File: src/rtl/button_pkg.sv
// Shared definitions for the push-button front end.
// Contents: channel index constants, the 3-bit button vector type, default
// timing constants (cycles at 25 MHz), the auto-repeat FSM state type and a
// counter-width helper.
package button_pkg;

  localparam int unsigned BTN_RIGHT = 0;
  localparam int unsigned BTN_LEFT  = 1;
  localparam int unsigned BTN_DROP  = 2;
  localparam int unsigned NUM_BTN   = 3;

  // Bit order everywhere: {drop, left, right}
  typedef logic [2:0] btn_vec_t;

  localparam int unsigned DEF_DEBOUNCE_CYCLES = 250_000;    // 10 ms
  localparam int unsigned DEF_REPEAT_DELAY    = 12_500_000; // 0.5 s
  localparam int unsigned DEF_REPEAT_PERIOD   = 3_750_000;  // 0.15 s

  typedef enum logic [1:0] {
    RPT_IDLE,
    RPT_HOLD,
    RPT_REPEAT
  } rpt_state_e;

  // Width of a counter that must reach n-1; never narrower than 1 bit.
  function automatic int unsigned cnt_width(input int unsigned n);
    return (n < 2) ? 1 : $clog2(n);
  endfunction

endpackage

File: src/rtl/button_conditioner_debounce_channel.sv
// One button channel: optional inversion, 2-FF synchronizer, debounce counter
// and press (rising-edge) detect. With BUTTON_AUTO_REPEAT_EN defined, a
// hold/repeat FSM is added when REPEAT_EN is set for this instance.
// Ports:
//   clk, rst   : clock, synchronous active-high reset
//   raw_in     : asynchronous raw button level
//   level      : debounced level (registered)
//   press_evt  : one-cycle candidate event (press, or auto-repeat tick)
module debounce_channel
  import button_pkg::*;
#(
  parameter int unsigned DEBOUNCE_CYCLES = DEF_DEBOUNCE_CYCLES,
`ifdef BUTTON_AUTO_REPEAT_EN
  parameter int unsigned REPEAT_DELAY    = DEF_REPEAT_DELAY,
  parameter int unsigned REPEAT_PERIOD   = DEF_REPEAT_PERIOD,
  parameter bit          REPEAT_EN       = 1'b0,
`endif
  parameter bit          ACTIVE_LOW      = 1'b0
) (
  input  logic clk,
  input  logic rst,
  input  logic raw_in,
  output logic level,
  output logic press_evt
);

  localparam int unsigned         CNT_W    = cnt_width(DEBOUNCE_CYCLES);
  localparam logic [CNT_W-1:0]    CNT_LAST = CNT_W'(DEBOUNCE_CYCLES - 1);

  logic             meta_q, meta_d;
  logic             sync_q, sync_d;
  logic [CNT_W-1:0] cnt_q, cnt_d;
  logic             level_q, level_d;
  logic             level_prev_q, level_prev_d;
  logic             rise;

  always_comb begin
    meta_d       = raw_in ^ ACTIVE_LOW;
    sync_d       = meta_q;
    cnt_d        = '0;
    level_d      = level_q;
    level_prev_d = level_q;
    // Counter only runs while the synchronized level disagrees; reaching the
    // last count with disagreement still present accepts the new level.
    if (sync_q != level_q) begin
      if (cnt_q == CNT_LAST) begin
        level_d = sync_q;
      end else begin
        cnt_d = cnt_q + CNT_W'(1);
      end
    end
  end

  always_ff @(posedge clk) begin
    if (rst) begin
      meta_q       <= 1'b0;
      sync_q       <= 1'b0;
      cnt_q        <= '0;
      level_q      <= 1'b0;
      level_prev_q <= 1'b0;
    end else begin
      meta_q       <= meta_d;
      sync_q       <= sync_d;
      cnt_q        <= cnt_d;
      level_q      <= level_d;
      level_prev_q <= level_prev_d;
    end
  end

  always_comb rise = level_q & ~level_prev_q;
  always_comb level = level_q;

`ifdef BUTTON_AUTO_REPEAT_EN
  if (REPEAT_EN) begin : g_repeat
    localparam int unsigned      RPT_N = (REPEAT_DELAY > REPEAT_PERIOD) ? REPEAT_DELAY : REPEAT_PERIOD;
    localparam int unsigned      RPT_W = cnt_width(RPT_N);
    localparam logic [RPT_W-1:0] DELAY_LAST  = RPT_W'(REPEAT_DELAY - 1);
    localparam logic [RPT_W-1:0] PERIOD_LAST = RPT_W'(REPEAT_PERIOD - 1);

    rpt_state_e       rstate_q, rstate_d;
    logic [RPT_W-1:0] rcnt_q, rcnt_d;
    logic             rpt_fire;

    // The repeat tick is decoded from registered state/count; the top-level
    // output register supplies the cycle of latency shared with presses.
    always_comb begin
      rstate_d = rstate_q;
      rcnt_d   = '0;
      rpt_fire = 1'b0;
      unique case (rstate_q)
        RPT_IDLE: begin
          if (rise) rstate_d = RPT_HOLD;
        end
        RPT_HOLD: begin
          if (rcnt_q == DELAY_LAST) begin
            rpt_fire = 1'b1;
            rstate_d = RPT_REPEAT;
          end else begin
            rcnt_d = rcnt_q + RPT_W'(1);
          end
        end
        RPT_REPEAT: begin
          if (rcnt_q == PERIOD_LAST) begin
            rpt_fire = 1'b1;
          end else begin
            rcnt_d = rcnt_q + RPT_W'(1);
          end
        end
        default: rstate_d = RPT_IDLE;
      endcase
      if (!level_q) begin
        rstate_d = RPT_IDLE;
        rcnt_d   = '0;
        rpt_fire = 1'b0;
      end
    end

    always_ff @(posedge clk) begin
      if (rst) begin
        rstate_q <= RPT_IDLE;
        rcnt_q   <= '0;
      end else begin
        rstate_q <= rstate_d;
        rcnt_q   <= rcnt_d;
      end
    end

    always_comb press_evt = rise | rpt_fire;
  end else begin : g_no_repeat
    always_comb press_evt = rise;
  end
`else
  always_comb press_evt = rise;
`endif

endmodule

File: src/rtl/button_conditioner.sv
// Button front end for the Connect Four top level: three raw buttons are
// synchronized and debounced, press edges detected, then arbitrated into
// registered, mutually exclusive single-cycle commands.
// Optional feature macro: BUTTON_AUTO_REPEAT_EN (left/right auto-repeat while
// held; REPEAT_DELAY / REPEAT_PERIOD exist only when it is defined).
// Ports:
//   clk_25MHz                 : sole clock
//   rst                       : synchronous active-high reset
//   btn_right_raw/left/drop   : asynchronous raw button levels
//   move_right/move_left/drop_piece : one-cycle command pulses (one-hot or zero)
//   btn_state                 : debounced levels {drop, left, right}
module button_conditioner
  import button_pkg::*;
#(
  parameter int unsigned DEBOUNCE_CYCLES = DEF_DEBOUNCE_CYCLES,
`ifdef BUTTON_AUTO_REPEAT_EN
  parameter int unsigned REPEAT_DELAY    = DEF_REPEAT_DELAY,
  parameter int unsigned REPEAT_PERIOD   = DEF_REPEAT_PERIOD,
`endif
  parameter bit          ACTIVE_LOW_BTN  = 1'b0
) (
  input  logic       clk_25MHz,
  input  logic       rst,
  input  logic       btn_right_raw,
  input  logic       btn_left_raw,
  input  logic       btn_drop_raw,
  output logic       move_right,
  output logic       move_left,
  output logic       drop_piece,
  output logic [2:0] btn_state
);

  btn_vec_t raw_vec;
  btn_vec_t level_vec;
  btn_vec_t evt_vec;
  btn_vec_t cmd_q, cmd_d;

  always_comb raw_vec = {btn_drop_raw, btn_left_raw, btn_right_raw};

  for (genvar i = 0; i < NUM_BTN; i++) begin : g_ch
    debounce_channel #(
      .DEBOUNCE_CYCLES (DEBOUNCE_CYCLES),
`ifdef BUTTON_AUTO_REPEAT_EN
      .REPEAT_DELAY    (REPEAT_DELAY),
      .REPEAT_PERIOD   (REPEAT_PERIOD),
      .REPEAT_EN       (i != BTN_DROP),
`endif
      .ACTIVE_LOW      (ACTIVE_LOW_BTN)
    ) u_ch (
      .clk       (clk_25MHz),
      .rst       (rst),
      .raw_in    (raw_vec[i]),
      .level     (level_vec[i]),
      .press_evt (evt_vec[i])
    );
  end

  // Drop wins outright; simultaneous left+right cancel each other.
  // Losing events are discarded, never deferred.
  always_comb begin
    cmd_d = '0;
    if (evt_vec[BTN_DROP]) begin
      cmd_d[BTN_DROP] = 1'b1;
    end else if (evt_vec[BTN_LEFT] ^ evt_vec[BTN_RIGHT]) begin
      cmd_d[BTN_LEFT]  = evt_vec[BTN_LEFT];
      cmd_d[BTN_RIGHT] = evt_vec[BTN_RIGHT];
    end
  end

  always_ff @(posedge clk_25MHz) begin
    if (rst) begin
      cmd_q <= '0;
    end else begin
      cmd_q <= cmd_d;
    end
  end

  always_comb begin
    move_right = cmd_q[BTN_RIGHT];
    move_left  = cmd_q[BTN_LEFT];
    drop_piece = cmd_q[BTN_DROP];
    btn_state  = level_vec;
  end

endmodule

File: config.mk
export PLATFORM = asap7
export DESIGN_NAME = button_conditioner
export DESIGN_NICKNAME = d
export VERILOG_FILES = /design/src/rtl/button_pkg.sv /design/src/rtl/button_conditioner_debounce_channel.sv /design/src/rtl/button_conditioner.sv
export SDC_FILE = /design/constraint.sdc
export NUM_CORES = 1
export LEC_CHECK = 0
export ABC_AREA = 1
export BUFFER_PORTS_ARGS = -buffer_cell BUFx2_ASAP7_75t_R
export CORE_MARGIN = 1.2
export CORE_UTILIZATION = 63
export CORNER = TC
export CTS_CLUSTER_SIZE = 30
export DETAILED_ROUTE_END_ITERATION = 10
export PLACE_DENSITY = 0.84
export SETUP_SLACK_MARGIN = 15.0
export SYNTH_ARGS = -nofsm -noshare
export SYNTH_HDL_FRONTEND = slang
export SYNTH_HIERARCHICAL = 1
export SYNTH_MINIMUM_KEEP_SIZE = 0
export SYNTH_SLANG_ARGS = --single-unit
File: constraint.sdc
# times in ps, capacitances in fF
create_clock -name clk_25MHz -period 290 [get_ports clk_25MHz]
set_input_delay 43.5 -clock clk_25MHz [delete_from_list [all_inputs] [get_ports clk_25MHz]]
set_output_delay 43.5 -clock clk_25MHz [all_outputs]
set_load 2 [all_outputs]
==> results.py, run 1 <==
metrics = {
    "worst_setup_path": {
        "endpoint_kind": "flip-flop",
        "reg2reg_slack_ps": 45,
        "path_max_fanout": 18,
        "r2r-start": "g_ch[0].u_ch/cnt_q[16]$_SDFF_PP0_",
        "critPathKind": "flip-flop to flip-flop",
        "crit_arrival_ps": 294,
        "r2r_end": "g_ch[0].u_ch/cnt_q[3]$_SDFF_PP0_",
        "crit_chain": "INVx1 > NAND2x1 > NOR3x1 > NAND2x1 > OAI21x1 > BUFx6f > AOI21x1",
        "path_common_cell": "NAND2x1",
        "worstSetupStartpointType": "flip-flop",
        "slowest_delay_ps": 72,
        "crit_required_ps": 339,
        "cpLargestDelayFamily": "flip-flops",
        "startpoint": "g_ch[0].u_ch/cnt_q[16]$_SDFF_PP0_",
        "worstPathBufferInverterCount": 2,
        "rr_worst_depth": 7,
        "slowest_stage": "DFFHQNx1",
    },
    "global_routing": {
        "gr-usage-all-layers_pct": 7.21,
        "grt_use_m4_pct": 2.41,
        "grt-ovfl-total": 0,
        "grt_start_max_net_pins": 19,
        "grt_pass1_vias": 3369,
        "top_usage_layer": "M2",
        "use_m2_pct": 15.7,
        "use_m3_pct": 15.3,
        "grt_pass1_wl_mm": 1.43,
    },
    "clock_tree": {
        "cts_max_level": 3,
        "postCtsSetupRepairBufs": 0,
        "clock_sinks": 69,
        "path_clk_slew_ps": 38,
        "clkLatencyLatePin_ps": 65,
        "hold_buffers": 4,
        "cts_tree": "done",
        "cts_made_buffers": 9,
        "cts_resized": 0,
        "cts_buffer_depth": 2,
        "cts_root_buf": "BUFx2",
    },
    "cells_and_area": {
        "stdcell_count": 535,
        "final_layout_size_suffix_gt1_share_pct": 26.5,
        "n_fill_cell": 458,
        "area_growth_pct": 5.43,
        "nNetsFinal": 465,
        "diodes": 0,
    },
    "floorplan": {
        "core_area_um2": 91.3,
        "io_pins": 11,
        "start_util_pct": 65.6,
        "die_x_um": 12.2,
        "die_height_um": 12.2,
        "die_area_um2": 148,
        "rows": 35,
    },
    "timing": {
        "slew_headroom_pct": 78.6,
        "period_share_pct": 84.4,
        "tightest_slew_ps": 68.4,
        "skew_ps": 7.30,
        "hold_slack_ps": 8.04,
        "layout_min_cycle_time_ps": 245,
        "drv_slew": 0,
        "rsz0062_at_grt": "no",
        "tns_ps": 0,
        "hold_violations": 0,
        "maxClockFrequency_mhz": 4090,
        "setup_viol": 0,
    },
    "detailed_routing": {
        "wl_per_cell_um": 1.50,
        "drt-initial-drc-count": 38,
        "ant_nets": 0,
        "viasPerCell": 6.14,
        "wl_um": 805,
        "first_pass_iters": 2,
        "drc_errors": 0,
        "num_vias": 3284,
    },
    "synthesis": {
        "ys_seq_area_share_pct": 33.6,
        "netlist.area_leader.share_pct": 33.6,
        "synth.distinct_cells": 21,
        "synthArstFlopShare_pct": 0,
        "syn_area_um2": 59.9,
        "ys.flop_type": "DFFHQNx1",
        "synth_nets": 449,
        "syn_inst": 444,
        "yosysMostFrequentCell": "DFFHQNx1",
        "syn_avg_cell_area_um2": 0.135,
        "synth_top_area_cell": "DFFHQNx1",
        "ys_ff_latch": 69,
        "yosys_warnings": 35,
        "synthTopCellsByArea": "DFFHQNx1 (34%), NOR2x1 (9.8%), NOR3x1 (8.0%)",
        "synth_common_cells": "DFFHQNx1 (69), NOR2x1 (67), INVx1 (51), NAND2x1 (39), NOR3x1 (30)",
    },
    "hold_path": {
        "hold_class": "primary input to flip-flop",
        "hp-start": "btn_right_raw",
        "worstHoldPathCells": 3,
        "hold_end": "g_ch[0].u_ch/meta_q$_SDFF_PP0_",
    },
    "placement": {
        "port_buffers": 10,
        "gp_congestion": 0.493,
        "dpl.hpwl_um": 605,
        "dp.cells": 514,
    },
    "power_and_ir_drop": {
        "vdd.ir_drop.worst_mv": 3.43,
        "p_per_area_nw_per_um2": 8010,
        "total_leakage_power_uw": 0.0507,
    },
    "job": {
        "drv_cap": 0,
    },
    "run_status": {
        "status": "finished clean",
    },
}
worst max path at each step:
stage	endpoint	slack, ps	cells past startpoint
6_report	g_ch[0].u_ch/cnt_q[3]$_SDFF_PP0_	45	7
5_1_grt	g_ch[2].u_ch/cnt_q[11]$_SDFF_PP0_	36	5
4_1_cts	g_ch[2].u_ch/cnt_q[11]$_SDFF_PP0_	47	5
3_5_place_dp	g_ch[2].u_ch/cnt_q[11]$_SDFF_PP0_	52	5
3_3_place_gp	g_ch[1].u_ch/cnt_q[11]$_SDFF_PP0_	55	5
2_1_floorplan	g_ch[0].u_ch/cnt_q[4]$_SDFF_PP0_	60	8
report_power, final:
part | switching [uW] | leakage [uW] | internal [uW]
combinational | 7.79 | 0.0332 | 5.09
sequential | 1.01 | 0.0151 | 280
clock | 107 | 0.00236 | 105
routing by layer:
| layer | vias up | routed length (um) |
|---|---|---|
| M3 | 80 | 426 |
| M5 | 0 | 5 |
| M7 | - | 0 |
| M2 | 1785 | 329 |
| M4 | 4 | 44 |
| M6 | 0 | 0 |
| M1 | 1415 | - |
logic make-up after synthesis:
group                     share of synthesized area (%)
DFF                                                33.6
xor gates and xnor gates                           5.69
AOI/OAI and AO/OA                                  9.71
buffers and inverters                              8.15
and+or+nand+nor                                    42.9
metrics by stage:
step | instance area [um^2] | utilization (%) | setup slack (ps) | power (uW)
floorplan | 59.9 | - | 59.8 | 304
global placement | 61.0 | 66.7 | 54.7 | 306
detailed placement | 61.0 | 66.7 | 51.6 | 306
CTS | 63.1 | 69.1 | 46.8 | 510
global route | 63.2 | 69.2 | 36.0 | 519
finish | 63.2 | 69.2 | 45.3 | 506
flip-flops by register name, indices dropped and copies added (netlist names):
signal / count
g_ch.u_ch/level_prev_q: 3
g_ch.u_ch/cnt_q: 54
g_ch.u_ch/level: 3
g_ch.u_ch/sync_q: 3
g_ch.u_ch/meta_q: 3
cmd_q: 3
layout make-up:
class	count	area (um^2)	share of cell area, %
Clock buffer	13	1.62	2.56
Clock inverter	3	0.248	0.392
Inverter	56	2.52	3.99
Multi-Input combinational cell	304	34.9	55.3
Sequential cell	69	20.1	31.8
Tap cell	70	2.04	3.23
Timing Repair Buffer	20	1.71	2.70
placed cells by master, fill, tap and decap left out:
cell,n
OAI21x1,15
NOR2x2,22
NAND3x1,23
XOR2x1,3
XOR2x2,18
AO21x1,12
INVx3,2
BUFx24,1
BUFx3,2
NAND2x2,9
BUFx10,2
AND2x2,15
BUFx4f,1
DFFHQNx1,69
BUFx6f,3
INVx5,1
OR2x2,9
INVx2,5
NAND2x1,39
NOR3x1,30
INVx1,51
AND3x1,15
NOR2x1,67
BUFx2,24
AOI21x1,18
OA21x2,9
worst reg2reg max path, delay by kind of cell, from the launching register on:
family                 cells  stage delay (ps)
AOI/OAI and AO/OA          2               47
buffers and inverters      2               51
DFF                        1               72
and+or+nand+nor            3               60
Power figures use the tool's default switching activity.
==> inputs of run 2 (changes only) <==
==> constraint.sdc (replaced) <==
# times in ps, capacitances in fF
create_clock -name clk_25MHz -period 245 [get_ports clk_25MHz]
set_input_delay 36.75 -clock clk_25MHz [delete_from_list [all_inputs] [get_ports clk_25MHz]]
set_output_delay 36.75 -clock clk_25MHz [all_outputs]
set_load 2 [all_outputs]
==> run 2 against run 1 <==
Power rose by 23%. Register-to-register slack got worse by 32 ps. Core utilization increased by 6.6 points. Routed wire length is 8.7% higher.
==> results.py, run 2 (same netlist as run 1, synthesis figures left out) <==
metrics = {
    "floorplan": {
        "die_area_um2": 148,
        "rows": 35,
        "start_util_pct": 65.6,
        "die_height_um": 12.2,
        "die_x_um": 12.2,
        "io_pins": 11,
        "core_area_um2": 91.3,
    },
    "cells_and_area": {
        "largest_reg_flops": 54,
        "nNetsFinal": 525,
        "regArea_um2": 20.1,
        "area_growth_pct": 15.5,
        "stdcell_count": 595,
        "diodes": 0,
        "fin_area_um2": 69.2,
        "n_fill_cell": 399,
        "multi_input_area_um2": 35.2,
        "layout_common_cells": "DFFHQNx1 (69), NOR2x1 (67), BUFx3 (59)",
        "top_register": "g_ch.u_ch/cnt_q",
        "mostFrequentLayoutCell": "DFFHQNx1",
        "final_layout_size_suffix_gt1_share_pct": 36.4,
    },
    "detailed_routing": {
        "first_pass_iters": 4,
        "wl_per_cell_um": 1.47,
        "ant_nets": 0,
        "drt-initial-drc-count": 40,
        "wl_um": 875,
        "viasPerCell": 6.12,
        "drc_errors": 0,
        "num_vias": 3639,
    },
    "power_and_ir_drop": {
        "p_sw_uw": 153,
        "pwr-share-seq_pct": 53.3,
        "p_int_uw": 470,
        "p_per_area_nw_per_um2": 9010,
        "vdd.ir_drop.worst_mv": 4.23,
        "p_sw_share_pct": 24.6,
        "combPwrFrac_pct": 2.7,
        "clkPwrFrac_pct": 43.9,
        "total_leakage_power_uw": 0.0636,
    },
    "clock_tree": {
        "path_clk_slew_ps": 43,
        "cts_buffer_depth": 2,
        "cts_tree": "done",
        "clkLatencyLatePin_ps": 67,
        "cts_max_level": 3,
        "clock_sinks": 69,
        "cts_root_buf": "BUFx2",
        "cts_made_buffers": 9,
    },
    "worst_setup_path": {
        "endpoint_kind": "flip-flop",
        "crit_chain": "NOR2x1 > AND3x1 > NAND2x1 > OAI21x1 > BUFx10 > AOI21x1",
        "worstSetupStartpointType": "flip-flop",
        "path_max_fanout": 18,
        "worstPathBufferInverterCount": 1,
        "critPathKind": "flip-flop to flip-flop",
        "crit_arrival_ps": 282,
        "cpLargestDelayFamily": "flip-flops",
        "crit_required_ps": 295,
        "slowest_delay_ps": 72,
        "slowest_stage": "DFFHQNx1",
    },
    "global_routing": {
        "grt-ovfl-total": 0,
        "grt_start_max_net_pins": 19,
        "grt_pass1_wl_mm": 1.45,
        "gr-usage-all-layers_pct": 7.26,
        "grt_pass1_vias": 3389,
    },
    "placement": {
        "dpl_cell_area_um2": 63.0,
        "gp_congestion": 0.559,
        "dpl.hpwl_um": 631,
        "dp.cells": 537,
        "port_buffers": 10,
    },
    "timing": {
        "tns_ps": 0,
        "setup_viol": 0,
        "layout_min_cycle_time_ps": 232,
        "slew_headroom_pct": 82.3,
        "maxClockFrequency_mhz": 4320,
        "tightest_slew_ps": 56.7,
        "hold_violations": 0,
        "drv_slew": 0,
        "period_share_pct": 94.5,
        "rsz0062_at_grt": "yes",
        "skew_ps": 7.27,
    },
    "run_status": {
        "status": "finished clean",
    },
    "job": {
        "drv_cap": 0,
    },
    "hold_path": {
        "hold_class": "primary input to flip-flop",
    },
}
-- run 2: worst paths after layout --
kind	to	cells after the start	startpoint	slack (ps)
worst max register to register	g_ch[0].u_ch/cnt_q[4]$_SDFF_PP0_	6	g_ch[0].u_ch/cnt_q[14]$_SDFF_PP0_	13
worst min register to register	g_ch[1].u_ch/sync_q$_SDFF_PP0_	1	g_ch[1].u_ch/meta_q$_SDFF_PP0_	42
worst max-delay path	g_ch[0].u_ch/cnt_q[4]$_SDFF_PP0_	6	g_ch[0].u_ch/cnt_q[14]$_SDFF_PP0_	13
worst min-delay path	g_ch[2].u_ch/meta_q$_SDFF_PP0_	4	btn_drop_raw	16
-- run 2: timing repair --
action | CTS | global route
setup buffers | 8 | 26
endpoints found under the hold margin | 6 | 1
gates resized for setup | 1 | 8
endpoints found under the setup margin | 13 | 43
pin swaps | 1 | 9
hold buffers | 7 | 1
-- run 2: area by class of cell --
class	count	area share [%]
clock inverter	5	1.07
sequential	69	29.1
tap	70	2.95
timing repair buffer	80	10.1
inverter	56	3.77
multi-input combinational	304	50.9
clock buffer	11	2.21
-- run 2: routing by layer --
layer  up-vias  GRT usage (%)  wire [um]  part of all wire (%)
M1        1532              -          -                     -
M2        2009           16.2        355                    41
M3          87           15.1        466                    53
M4          11           2.70         43                   4.9
M5           0           1.27         10                   1.1
M6           0              0          0                     0
M7           -              0          0                     0
-- run 2: through the flow --
step	total power [uW]	util, %	worst slack, ps	hold slack (ps)
after floorplan	360	-	15.7	32.2
after global placement	362	68.9	19.6	49.0
after detailed placement	362	68.9	16.1	48.9
after CTS	625	72.9	15.2	0.262
after global routing	636	75.8	6.74	9.62
final	623	75.8	13.5	16.1
-- run 2: worst register-to-register path: cells and delay by family, from the launching register on --
family / cells / stage delay (ps)
DFF: 1 / 72
and+or+nand+nor: 3 / 68
AOI/OAI and AO/OA: 2 / 46
buffers and inverters: 1 / 30
-- run 2: power groups by stage --
stage | combinational (uW) | clock (uW) | sequential, uW
2_1_floorplan | 12.4 | 0 | 348
3_3_place_gp | 14.0 | 0 | 348
3_5_place_dp | 14.2 | 0 | 348
4_1_cts | 16.3 | 276 | 333
5_1_grt | 17.9 | 286 | 332
6_report | 17.1 | 274 | 332
